`src/rtl/mix_gain_sequencer.sv`:
```
// Mix gain sequencer: ramps the reverb wet/dry gains toward host targets by at most STEP per
// frame and programs them, plus the mixer soft-reset opcodes, through an APB master port.
module mix_gain_sequencer #(
    parameter int unsigned             DATA_WIDTH = 24,
    parameter logic [DATA_WIDTH-1:0]   STEP       = 24'h000800,
    parameter logic [DATA_WIDTH-1:0]   INIT_WET   = 24'h000000,
    parameter logic [DATA_WIDTH-1:0]   INIT_DRY   = 24'h7FFFFF,
    parameter logic [31:0]             APB_ADDR   = 32'h0
) (
    input  logic                  clk,
    input  logic                  rst,
    input  logic                  cfg_valid,
    input  logic [DATA_WIDTH-1:0] cfg_wet,
    input  logic [DATA_WIDTH-1:0] cfg_dry,
    output logic                  cfg_ready,
    input  logic                  frame_tick,
    input  logic                  soft_rst_req,
    output logic [31:0]           m_apb_paddr,
    output logic                  m_apb_psel,
    output logic                  m_apb_penable,
    output logic                  m_apb_pwrite,
    output logic [31:0]           m_apb_pwdata,
    input  logic                  m_apb_pready,
    input  logic                  m_apb_pslverr,
    output logic [DATA_WIDTH-1:0] cur_wet,
    output logic [DATA_WIDTH-1:0] cur_dry,
    output logic                  busy,
    output logic                  err
);

    typedef enum logic [2:0] {S_INIT, S_IDLE, S_CALC, S_SETUP, S_ACCESS, S_NEXT, S_SRST} state_t;

    typedef struct packed {
        logic [2:0]            op;
        logic [DATA_WIDTH-1:0] gain;
    } item_t;

    localparam logic [2:0] OP_WET     = 3'b001;
    localparam logic [2:0] OP_DRY     = 3'b010;
    localparam logic [2:0] OP_RST_SET = 3'b111;
    localparam logic [2:0] OP_RST_CLR = 3'b110;

    localparam logic [DATA_WIDTH-1:0]        GAIN_MAX = {1'b0, {(DATA_WIDTH-1){1'b1}}};
    localparam logic signed [DATA_WIDTH:0]   STEP_S   = $signed({1'b0, STEP});

    state_t                state;
    logic [DATA_WIDTH-1:0] tgt_wet, tgt_dry;
    logic                  tick_pending, srst_pending;
    logic [2:0]            idx, len;
    item_t                 list      [4];
    item_t                 load_list [4];
    logic [2:0]            load_len;
    logic [DATA_WIDTH-1:0] nxt_wet, nxt_dry;

    function automatic logic [DATA_WIDTH-1:0] clamp(input logic [DATA_WIDTH-1:0] v);
        return v[DATA_WIDTH-1] ? GAIN_MAX : v;
    endfunction

    // One frame of ramp: land on the target when within STEP, else move a full STEP toward it.
    function automatic logic [DATA_WIDTH-1:0] ramp(input logic [DATA_WIDTH-1:0] cur,
                                                   input logic [DATA_WIDTH-1:0] tgt);
        logic signed [DATA_WIDTH:0] diff;
        diff = $signed({1'b0, tgt}) - $signed({1'b0, cur});
        if (diff > STEP_S)       return cur + STEP;
        else if (diff < -STEP_S) return cur - STEP;
        else                     return tgt;
    endfunction

    function automatic logic [31:0] pack(input item_t it);
        return {{(29-DATA_WIDTH){1'b0}}, it.gain, it.op};
    endfunction

    assign m_apb_paddr = APB_ADDR;

    // NOTE: every variable gets a default before the case so no path leaves it unassigned (no latch).
    always_comb begin
        load_list = '{default: '0};
        load_len  = 3'd0;
        nxt_wet   = ramp(cur_wet, tgt_wet);
        nxt_dry   = ramp(cur_dry, tgt_dry);
        case (state)
            S_INIT: begin
                load_list[0] = '{op: OP_WET, gain: INIT_WET};
                load_list[1] = '{op: OP_DRY, gain: INIT_DRY};
                load_len     = 3'd2;
            end
            S_SRST: begin
                load_list[0] = '{op: OP_RST_SET, gain: '0};
                load_list[1] = '{op: OP_RST_CLR, gain: '0};
                load_list[2] = '{op: OP_WET, gain: cur_wet};
                load_list[3] = '{op: OP_DRY, gain: cur_dry};
                load_len     = 3'd4;
            end
            S_CALC: begin
                if (nxt_wet != cur_wet) begin
                    load_list[0] = '{op: OP_WET, gain: nxt_wet};
                    load_list[1] = '{op: OP_DRY, gain: nxt_dry};
                    load_len     = (nxt_dry != cur_dry) ? 3'd2 : 3'd1;
                end else if (nxt_dry != cur_dry) begin
                    load_list[0] = '{op: OP_DRY, gain: nxt_dry};
                    load_len     = 3'd1;
                end
            end
            default: ;
        endcase
    end

    // NOTE: the write list is pure datapath, always reloaded before it is read, so it carries no reset.
    always_ff @(posedge clk) begin
        if (state == S_INIT || state == S_SRST || state == S_CALC) list <= load_list;
    end

    // NOTE: sequential state uses non-blocking assignments so every register sees pre-edge values.
    always_ff @(posedge clk or posedge rst) begin
        if (rst) begin
            state         <= S_INIT;
            m_apb_psel    <= 1'b0;
            m_apb_penable <= 1'b0;
            m_apb_pwrite  <= 1'b0;
            m_apb_pwdata  <= '0;
            cur_wet       <= INIT_WET;
            cur_dry       <= INIT_DRY;
            tgt_wet       <= INIT_WET;
            tgt_dry       <= INIT_DRY;
            busy          <= 1'b1;
            cfg_ready     <= 1'b0;
            err           <= 1'b0;
            tick_pending  <= 1'b0;
            srst_pending  <= 1'b0;
            idx           <= 3'd0;
            len           <= 3'd0;
        end else begin
            if (cfg_valid && cfg_ready) begin
                tgt_wet <= clamp(cfg_wet);
                tgt_dry <= clamp(cfg_dry);
            end
            // Requests arriving mid-sequence are parked; a second parked tick is an overrun.
            if (state != S_IDLE) begin
                if (frame_tick) begin
                    if (tick_pending) err <= 1'b1;
                    tick_pending <= 1'b1;
                end
                if (soft_rst_req) srst_pending <= 1'b1;
            end
            case (state)
                S_IDLE: begin
                    if (soft_rst_req || srst_pending) begin
                        state     <= S_SRST;
                        busy      <= 1'b1;
                        cfg_ready <= 1'b0;
                        if (frame_tick) begin
                            if (tick_pending) err <= 1'b1;
                            tick_pending <= 1'b1;
                        end
                    end else if (frame_tick || tick_pending) begin
                        state        <= S_CALC;
                        busy         <= 1'b1;
                        tick_pending <= frame_tick && tick_pending;
                    end
                end
                S_INIT, S_SRST, S_CALC: begin
                    idx <= 3'd0;
                    len <= load_len;
                    if (state == S_SRST) srst_pending <= soft_rst_req;
                    if (load_len == 3'd0) begin
                        state <= S_IDLE;
                        busy  <= 1'b0;
                    end else begin
                        state        <= S_SETUP;
                        m_apb_psel   <= 1'b1;
                        m_apb_pwrite <= 1'b1;
                        m_apb_pwdata <= pack(load_list[0]);
                    end
                end
                S_SETUP: begin
                    m_apb_penable <= 1'b1;
                    state         <= S_ACCESS;
                end
                S_ACCESS: begin
                    if (m_apb_pready) begin
                        m_apb_psel    <= 1'b0;
                        m_apb_penable <= 1'b0;
                        m_apb_pwrite  <= 1'b0;
                        if (m_apb_pslverr) err <= 1'b1;
                        case (list[idx[1:0]].op)
                            OP_WET:  cur_wet <= list[idx[1:0]].gain;
                            OP_DRY:  cur_dry <= list[idx[1:0]].gain;
                            default: ;
                        endcase
                        idx   <= idx + 3'd1;
                        state <= S_NEXT;
                    end
                end
                S_NEXT: begin
                    if (idx < len) begin
                        state        <= S_SETUP;
                        m_apb_psel   <= 1'b1;
                        m_apb_pwrite <= 1'b1;
                        m_apb_pwdata <= pack(list[idx[1:0]]);
                    end else begin
                        state     <= S_IDLE;
                        busy      <= 1'b0;
                        cfg_ready <= 1'b1;
                    end
                end
                default: state <= S_IDLE;
            endcase
        end
    end

endmodule
```
`config.mk`:
```
export PLATFORM = ihp-sg13g2
export DESIGN_NAME = mix_gain_sequencer
export DESIGN_NICKNAME = d
export VERILOG_FILES = /design/src/rtl/mix_gain_sequencer.sv
export SDC_FILE = /design/constraint.sdc
export NUM_CORES = 1
export LEC_CHECK = 0
export BUFFER_PORTS_ARGS = -buffer_cell sg13g2_buf_4
export CAP_MARGIN = 20
export CORE_AREA = 18 18 249 252
export CTS_CLUSTER_DIAMETER = 100
export DETAILED_ROUTE_END_ITERATION = 6
export DIE_AREA = 0 0 267 270
export PLACE_DENSITY = 0.79
export SYNTH_ARGS = -nofsm -noshare
export SYNTH_HDL_FRONTEND = slang
export SYNTH_SLANG_ARGS = --single-unit
```
`constraint.sdc`:
```
create_clock -name clk -period 2.9 [get_ports clk]
set_clock_uncertainty 0.2 [all_clocks]
set_input_delay 0.435 -clock clk [delete_from_list [all_inputs] [get_ports clk]]
set_output_delay 0.435 -clock clk [all_outputs]
set_load 0.005 [all_outputs]
```
==> run metrics, run 1 <==
run status complete, but fails checks; violated checks negative setup slack; top post-synthesis cells by area dfrbpq_1, a21oi_1, buf_1, nand2_1, o21ai_1; critical path startpoint cur_wet[14]; max-slew violations 0; worst r2r src cur_wet[14]; grt total ovfl 0; initial core utilization 54.5%; Worst Setup Path Type flip-flop to flip-flop; post-route ant nets 0; share of layout cells above drive strength 1 17.5%; tap cells 0; mean routed wirelength per cell 30.4 µm; Final Wtd Congestion 0.524; RSZ-0062 raised after global routing yes; register area share after synthesis 39.9%; DP HPWL 58.6 mm; initial antenna violation count 0; CTS tree done; Metal4 usage 0.444%; Lkg Pwr 1300 nW; final setup fails 46; gr busiest metal Metal2; final core utilization 69.4%; Top FF cell, synth dfrbpq_1; GR Util Metal2 31.9%; Worst Path Buf+Inv 8; cell chain of the critical path xor2_1, nor2_2, nand4_1, buf_1, inv_1, a221oi_1, buf_2, buf_1, nand4_1, nand4_1, buf_4, and3_1, a221oi_1, buf_2, nand2_2, o21ai_1, buf_2, buf_4, and4_1, nor3_1, a21oi_1; H-tree depth 3; DRC Markers 0; Final Hold Fails 0; width of the die 267 µm; R2R depth 21; Setup WS post-layout -0.119 ns; worst setup path endpoint m_apb_pwdata[15]; TritonRoute pass-1 iters 7; WL Metal3 33.8 mm; VDD IR max 25,900 µV; final net count 2,617; Placement Setup Slack -0.158 ns; I/O Buffers 135; global-route wire length before repair 111 mm; area leader, netlist dfrbpq_1; CP Capture Type flip-flop; pwr dens 572 nW/µm²; cell with the most instances after synthesis dfrbpq_1; Post-Syn Area 29,000 µm²; Worst setup SP type flip-flop; clock sink count 236; vias post-DR 16,947; Max clock buf depth 3; FP Rows 61; yosys warns 1; minimum clock period 3.02 ns; GRT Total Usage 12.9%; Worst path max stage delay 0.20 ns; top cell family by delay on the critical path simple AND/OR/NAND/NOR gates; pin count of the biggest net entering global routing 9; Vias/cell 6.61; CTS root buf buf_8; CTS buffer count 39; total wire length 78.1 mm; pins over their fanout limit 0; Seq cells post-synth 236; most common library cells after synthesis dfrbpq_1, buf_1, nand2_1; grt Metal3 use 20.7%; number of global-route vias before repair 15,638; Critical Path Slowest Stage Cell dfrbpq_1; Core ar. 53,100 µm²; Arrival @ worst endpoint 2.98 ns; Final period util 104%; Area Overhead vs Synth 27.3%; DRT Metal2 WL 37.6 mm; Ports 173; Post-Synthesis Cells 1,996; R2R Setup Slk -0.12 ns; slew margin rel. 77.1%; First DRT Iteration DRCs 1,343; total power 0.0211 W; WL Metal4 6.57 mm; Clock transition at path regs 0.03 ns; CP Max Fanout 5; required time of the critical path 2.86 ns; fmax 331 MHz; Worst-Margin Slew 0.575 ns; hold crit path type flip-flop to flip-flop; Syn Area/Cell 14.5 µm²; area of the die 72,100 µm²; Levels on crit path 21; die height 270 µm; reg2reg end m_apb_pwdata[15]; n_diodes 0; Synth cell types 38; max cap viols 0; top-area cell type share of the netlist area 39.9%; clock latency on the worst-skew pair 0.30 ns
## timing repair
action | CTS | global route
hold buffers | 0 | 0
setup endpoints to repair | 71 | 81
resized for setup | 51 | 199
pin swaps | 41 | 116
setup buffers | 31 | 54
## state kept, by name, indices dropped and copies added, names as in the netlist
| signal | flops |
|---|---|
| m_apb_pwdata | 27 |
| cur_wet | 24 |
| m_apb_pwrite | 1 |
| len | 3 |
| err | 1 |
| tgt_wet | 23 |
| cur_dry | 24 |
| state | 3 |
| tgt_dry | 23 |
| busy | 1 |
| list | 99 |
| tick_pending | 1 |
| cfg_ready | 1 |
| idx | 3 |
| srst_pending | 1 |
| m_apb_penable | 1 |
## layer usage
metal	vias up	part of all wire [%]
Metal5	-	0.12
Metal4	12	8.4
Metal3	1038	43
Metal2	7839	48
Metal1	8058	-
## per-stage QoR
step / area, µm² / cells / hold slack (ns) / TNS [ns]
finish: 36800 / 2564 / 0.0883 / -2.78
global route: 36800 / 2564 / 0.105 / -16.32
CTS: 35200 / 2513 / 0.0897 / -0.0390
detailed placement: 33100 / 2439 / 0.0829 / -5.80
global placement: 33100 / 2439 / 0.0741 / -0.489
floorplan: 29900 / 2130 / 0.0623 / 0
## how the worst min path moves through the flow
stage | depth (start not counted) | from | endpoint | slack [ns]
after detailed placement | 2 | list[86] | list[86] | 0.08
after CTS | 2 | list[86] | list[86] | 0.09
after global placement | 2 | list[77] | list[77] | 0.07
after global routing | 2 | m_apb_pwdata[2] | m_apb_pwdata[2] | 0.11
final | 2 | list[103] | list[103] | 0.09
after floorplan | 2 | list[77] | list[77] | 0.06
## where the power goes
part / total (W) / internal [W] / switching (W)
registers: 0.00690 / 0.00617 / 0.000727
clock network: 0.00286 / 0.00185 / 0.00101
logic: 0.0113 / 0.00512 / 0.00618
## final cells by class
cell class	instances	area [µm²]
fillers	2428	16300
multi-input cells	1350	14700
flip-flops and latches	236	11600
repair buffers	662	7120
clock buffers	42	1690
tie cells	136	987
inverters	137	749
clock inverters	1	5.44
## layout by cell type, fill, tap and decap left out, drive strengths merged, types with 32 or more instances in the layout
cell	instances
nor2b	83
nor3	89
nand2	173
inv	138
tiehi	99
xnor2	34
a221oi	70
nand2b	66
nand3	44
dfrbpq	236
buf	704
a21oi	164
xor2	32
o21ai	134
tielo	37
a21o	56
and2	34
a22oi	76
nor2	116
## cell families after synthesis
logic type,share of synthesized area (%)
xor gates and xnor gates,3.31
DFF,39.9
other,0.0501
AOI/OAI and AO/OA,18.2
buffers and inverters,11.0
and+or+nand+nor,22.4
muxes,5.10
## worst reg2reg max path: stages (launching register included)
cell and delay (ns):
dfrbpq_1 0.20, xor2_1 0.14, nor2_2 0.12, nand4_1 0.19, buf_1 0.12, inv_1 0.03, a221oi_1 0.07, buf_2 0.13
buf_1 0.09, nand4_1 0.05, nand4_1 0.19, buf_4 0.14, and3_1 0.10, a221oi_1 0.20, buf_2 0.17, nand2_2 0.07
o21ai_1 0.13, buf_2 0.12, buf_4 0.11, and4_1 0.17, nor3_1 0.06, a21oi_1 0.10
(Power assumes the default switching activity.)
==> inputs of run 2 (changes only) <==
--- a/config.mk
+++ b/config.mk
@@ -7,11 +7,10 @@
 export LEC_CHECK = 0
 export BUFFER_PORTS_ARGS = -buffer_cell sg13g2_buf_4
 export CAP_MARGIN = 20
-export CORE_AREA = 18 18 249 252
+export CORE_AREA = 18 18 289 292
 export CTS_CLUSTER_DIAMETER = 100
 export DETAILED_ROUTE_END_ITERATION = 6
-export DIE_AREA = 0 0 267 270
-export PLACE_DENSITY = 0.79
+export DIE_AREA = 0 0 307 310
 export SYNTH_ARGS = -nofsm -noshare
 export SYNTH_HDL_FRONTEND = slang
 export SYNTH_SLANG_ARGS = --single-unit
==> constraint.sdc (replaced) <==
create_clock -name clk -period 3.5 [get_ports clk]
set_clock_uncertainty 0.2 [all_clocks]
set_input_delay 0.525 -clock clk [delete_from_list [all_inputs] [get_ports clk]]
set_output_delay 0.525 -clock clk [all_outputs]
set_load 0.005 [all_outputs]
==> run metrics, run 2 (synthesized netlist as in run 1, its figures left out) <==
total wire length 69.0 mm; Area Overhead vs Synth 13.1%; pin count of the biggest net entering global routing 9; max-slew violations 0; First DRT Iteration DRCs 1,019; required time of the critical path 3.46 ns; clock latency on the worst-skew pair 0.30 ns; max reg flops 99; tap cells 0; combinational power share 46.6%; run status finished, final reports clean; initial antenna violation count 0; DRT Metal2 WL 33.1 mm; initial core utilization 39.3%; cell chain of the critical path xor2_1, nor3_1, nand4_1, nor2b_1, a221oi_1, buf_2, mux2_1, or4_1, nor4_2, a22oi_1, a21oi_1, buf_2, buf_1, a22oi_1, a22oi_1; Lkg Pwr 2720 nW; max cap viols 0; final hold slack 0.0901 ns; GRT Total Usage 9.23%; Worst path max stage delay 0.27 ns; Clk pwr share 15.4%; Max clock buf depth 3; Net Sw Frac 37.4%; area of the die 95,200 µm²; H-tree depth 3; WL Metal3 33.4 mm; post-route ant nets 0; die height 310 µm; Placement Setup Slack -0.101 ns; switching power 0.00570 W; final setup fails 0; Worst setup SP type flip-flop; Sequential Power Share 38.0%; WL Metal4 2.55 mm; clock sink count 236; DP HPWL 56.7 mm; RSZ-0062 raised after global routing no; hold path startpoint list[7]; final setup TNS 0 ns; Vias/cell 6.48; vias post-DR 14,544; pins over their fanout limit 0; CTS hold repair buffers 0; fmax 304 MHz; CTS root buf buf_8; Ports 173; grt total ovfl 0; most frequent cells in the layout dfrbpq_1, buf_1, nand2_1; pwr dens 466 nW/µm²; n_diodes 0; Arrival @ worst endpoint 3.25 ns; commonest non-fill, non-tap cell in the layout dfrbpq_1; mean routed wirelength per cell 30.8 µm; VDD IR max 7380 µV; global-route wire length before repair 104 mm; number of global-route vias before repair 14,547; critical path startpoint cur_wet[11]; top cell family by delay on the critical path simple AND/OR/NAND/NOR gates; Core ar. 73,700 µm²; internal power 0.00956 W; worst r2r src cur_wet[11]; biggest regs list (99), m_apb_pwdata (27); Worst Path Buf+Inv 3; FP Rows 72; final net count 2,297; cell mode on critical path a22oi_1; Clock transition at path regs 0.03 ns; Worst-Margin Slew 0.661 ns; Critical Path Slowest Stage Cell a21oi_1; slew margin rel. 73.6%; Final Hold Fails 0; hold crit path type flip-flop to flip-flop; Worst Setup Path Type flip-flop to flip-flop; Setup WS post-layout 0.211 ns; CTS buffer count 39; DR top layer Metal5; CP Capture Type flip-flop; DRC Markers 0; share of layout cells above drive strength 1 9.63%; minimum clock period 3.29 ns; CTS tree done; I/O Buffers 135; Final Wtd Congestion 0.499; CP Max Fanout 8; width of the die 307 µm; Reg with most FFs list; Final period util 94.0%; TritonRoute pass-1 iters 5
-- run 2: changes by cell type in the layout (fill, tap and decap cells not counted), moves of 15 or more --
cell      before  now
nor2_1        95  113
nand2_1      153  172
a21oi_2       36    3
dfrbpq_1     211  235
nor2_2        21    3
nand2_2       20    1
a21oi_1      128  161
buf_1        402  188
buf_16        47   32
dfrbpq_2      25    1
buf_8         45   12
buf_2         64   14
-- run 2: cell type report --
class                   count  area [µm²]
clock buffers              41        1660
clock inverters             2        14.5
fillers                  4528       40900
inverters                 137         746
multi-input cells        1350       14200
flip-flops and latches    236       11600
tie cells                 136         987
repair buffers            342        3550
-- run 2: metrics by stage --
step | area [µm²] | util, % | power (W) | std cells
3_5_place_dp | 30900 | 41.9 | 0.0128 | 2185
2_1_floorplan | 29900 | - | 0.0109 | 2130
3_3_place_gp | 30900 | 41.9 | 0.0126 | 2185
5_1_grt | 32700 | 44.4 | 0.0162 | 2244
6_report | 32700 | 44.4 | 0.0153 | 2244
4_1_cts | 32600 | 44.2 | 0.0152 | 2229
-- run 2: worst min-delay path, cell delays in order (launching register included) --
cell      delay (ns)
dfrbpq_1        0.18
nand2_1         0.04
o21ai_1         0.04
-- run 2: timing repair --
action | in CTS | in global routing
gates resized for setup | 1 | 4
setup buffers | 1 | 15
pin swaps | 1 | 7
endpoints found under the setup margin | 29 | 64
gates cloned | 0 | 0
-- run 2: power groups by stage --
stage	Sequential, W	Combinational [W]	Clock (W)
after floorplan	0.00534	0.00552	0
after global placement	0.00581	0.00683	0
after detailed placement	0.00583	0.00695	0
after CTS	0.00581	0.00698	0.00236
after global routing	0.00592	0.00783	0.00246
final	0.00580	0.00711	0.00234
-- run 2: metal layers --
metal / vias to the layer above / global-route usage, %
Metal1: 7398 / -
Metal2: 6712 / 21.1
Metal5: - / 0
Metal3: 432 / 16.2
Metal4: 2 / 0
-- run 2: worst paths after layout --
| check | end | slack, ns | depth (start not counted) |
|---|---|---|---|
| worst min-delay path | list[7] | 0.09 | 2 |
| worst max-delay path | m_apb_pwdata[24] | 0.21 | 15 |
| worst min register to register | list[7] | 0.09 | 2 |
| worst max register to register | m_apb_pwdata[24] | 0.21 | 15 |
| max in group asynchronous | cur_dry[23] | 1.74 | 6 |
| min in group asynchronous | m_apb_pwdata[7] | 0.44 | 2 |
==> inputs of run 3 (changes only) <==
==> constraint.sdc (replaced) <==
create_clock -name clk -period 3.5 [get_ports clk]
set_clock_uncertainty 0.2 [all_clocks]
set_input_delay 0.525 -clock clk [delete_from_list [all_inputs] [get_ports clk]]
set_output_delay 0.525 -clock clk [all_outputs]
set_load 0.05 [all_outputs]
==> run metrics, run 3 (synthesized netlist as in run 1, its figures left out) <==
total wire length 69.7 mm; most frequent cells in the layout dfrbpq_1, buf_1, nand2_1; slew margin rel. 70.1%; CP Max Fanout 6; Lkg Pwr 2730 nW; vias post-DR 14,629; WL Metal3 33.5 mm; CP Capture Type flip-flop; Worst path max stage delay 0.30 ns; worst r2r src cur_wet[16]; internal power 0.00961 W; grt total ovfl 0; Final Wtd Congestion 0.498; Critical Path Slowest Stage Cell nor4_1; Worst setup SP type flip-flop; Clk pwr share 15.1%; Arrival @ worst endpoint 3.21 ns; DP HPWL 57.0 mm; final core utilization 44.6%; run status finished, final reports clean; GRT Total Usage 9.34%; # fillers 4,484; required time of the critical path 3.45 ns; combinational power share 48.4%; final setup TNS 0 ns; final net count 2,307; CTS root buf buf_8; share of layout cells above drive strength 1 9.62%; area of the die 95,200 µm²; mean routed wirelength per cell 30.9 µm; global-route wire length before repair 105 mm; H-tree depth 3; DR top layer Metal5; DRC Markers 0; fmax 307 MHz; Worst Setup Path Type flip-flop to flip-flop; biggest regs list (99), m_apb_pwdata (27); pwr dens 486 nW/µm²; Max clock buf depth 3; commonest non-fill, non-tap cell in the layout dfrbpq_1; Worst Path Buf+Inv 4; clock sink count 236; total power 0.0160 W; CTS buffer count 40; pin count of the biggest net entering global routing 9; VDD IR max 19,500 µV; Worst-Margin Slew 0.751 ns; DRT Metal2 WL 33.8 mm; Net Sw Frac 39.8%; pins over their fanout limit 0; Vias/cell 6.49; hold path startpoint list[101]; max reg flops 99; Final Hold Fails 0; Reg with most FFs list; die height 310 µm; Sequential Power Share 36.4%; top cell family by delay on the critical path simple AND/OR/NAND/NOR gates; Core ar. 73,700 µm²; First DRT Iteration DRCs 1,078; TritonRoute pass-1 iters 5; Clock transition at path regs 0.03 ns; initial antenna violation count 0; switching power 0.00635 W; Ports 173; cell chain of the critical path nor2b_2, o21ai_1, a221oi_1, o21ai_1, buf_1, and4_1, nor4_1, nand4_1, buf_2, buf_1, and2_1, a21oi_1, or2_1, buf_1, o21ai_1, nor4_1, nor3_1, a221oi_1; max-slew violations 0; max cap viols 0; hold crit path type flip-flop to flip-flop; CTS tree done; initial core utilization 39.3%; width of the die 307 µm; Area Overhead vs Synth 13.5%; tap cells 0; final setup fails 0; I/O Buffers 135; number of global-route vias before repair 14,671; CTS hold repair buffers 0; FP Rows 72; Final period util 93.2%; n_diodes 0; minimum clock period 3.26 ns; critical path startpoint cur_wet[16]; WL Metal4 2.31 mm; post-route ant nets 0; clock latency on the worst-skew pair 0.30 ns
run 3: changes by cell type in the layout (fill, tap and decap cells not counted), sizes merged:
cell  delta
inv      +1
buf     +10
run 3: layer usage:
layer   vias to the layer above  GRT usage [%]
Metal5                        -              0
Metal3                      398           16.3
Metal4                        8          0.216
Metal2                     6814           21.3
Metal1                     7409              -
run 3: layout make-up:
type	instances	area, µm²	share of cell area [%]
clock buffers	42	1710	5.20
clock inverters	3	23.6	0.0718
inverters	137	746	2.27
multi-input cells	1350	14200	43.2
flip-flops and latches	236	11600	35.2
tie cells	136	987	3.00
repair buffers	351	3630	11.1
run 3: repair_timing:
| action | in CTS | in global routing |
|---|---|---|
| pin swaps | 2 | 11 |
| setup endpoints to repair | 32 | 71 |
| gates resized for setup | 0 | 4 |
| setup buffers | 1 | 23 |
| cloned | 0 | 0 |
run 3: worst register-to-register path: stages, from the launching register on:
cell,delay [ns]
dfrbpq_1,0.22
nor2b_2,0.17
o21ai_1,0.18
a221oi_1,0.23
o21ai_1,0.17
buf_1,0.10
and4_1,0.09
nor4_1,0.18
nand4_1,0.13
buf_2,0.12
buf_1,0.07
and2_1,0.07
a21oi_1,0.18
or2_1,0.20
buf_1,0.19
o21ai_1,0.09
nor4_1,0.30
nor3_1,0.11
a221oi_1,0.14
run 3: final timing paths:
path	end	slack, ns	cells past startpoint
worst min-delay path	list[101]	0.09	2
min in group asynchronous	m_apb_pwdata[7]	0.45	2
worst min register to register	list[101]	0.09	2
worst max-delay path	m_apb_pwdata[19]	0.24	18
worst max register to register	m_apb_pwdata[19]	0.24	18
max in group asynchronous	cur_dry[23]	1.74	6
run 3: power by group through the flow:
stage	clock, W	sequential (W)	combinational (W)
floorplan	0	0.00570	0.00575
global placement	0	0.00581	0.00743
detailed placement	0	0.00583	0.00754
CTS	0.00242	0.00581	0.00758
global route	0.00252	0.00592	0.00843
finish	0.00242	0.00582	0.00773
run 3: per-stage QoR:
stage	setup slack, ns	hold slack, ns	std cells	instance area (µm²)
2_1_floorplan	0.228	0.0623	2130	29900
3_3_place_gp	-0.0730	0.0766	2186	30900
3_5_place_dp	-0.145	0.0832	2186	30900
4_1_cts	0.00521	0.0922	2232	32700
5_1_grt	-0.0310	0.103	2255	32900
6_report	0.238	0.0911	2255	32900
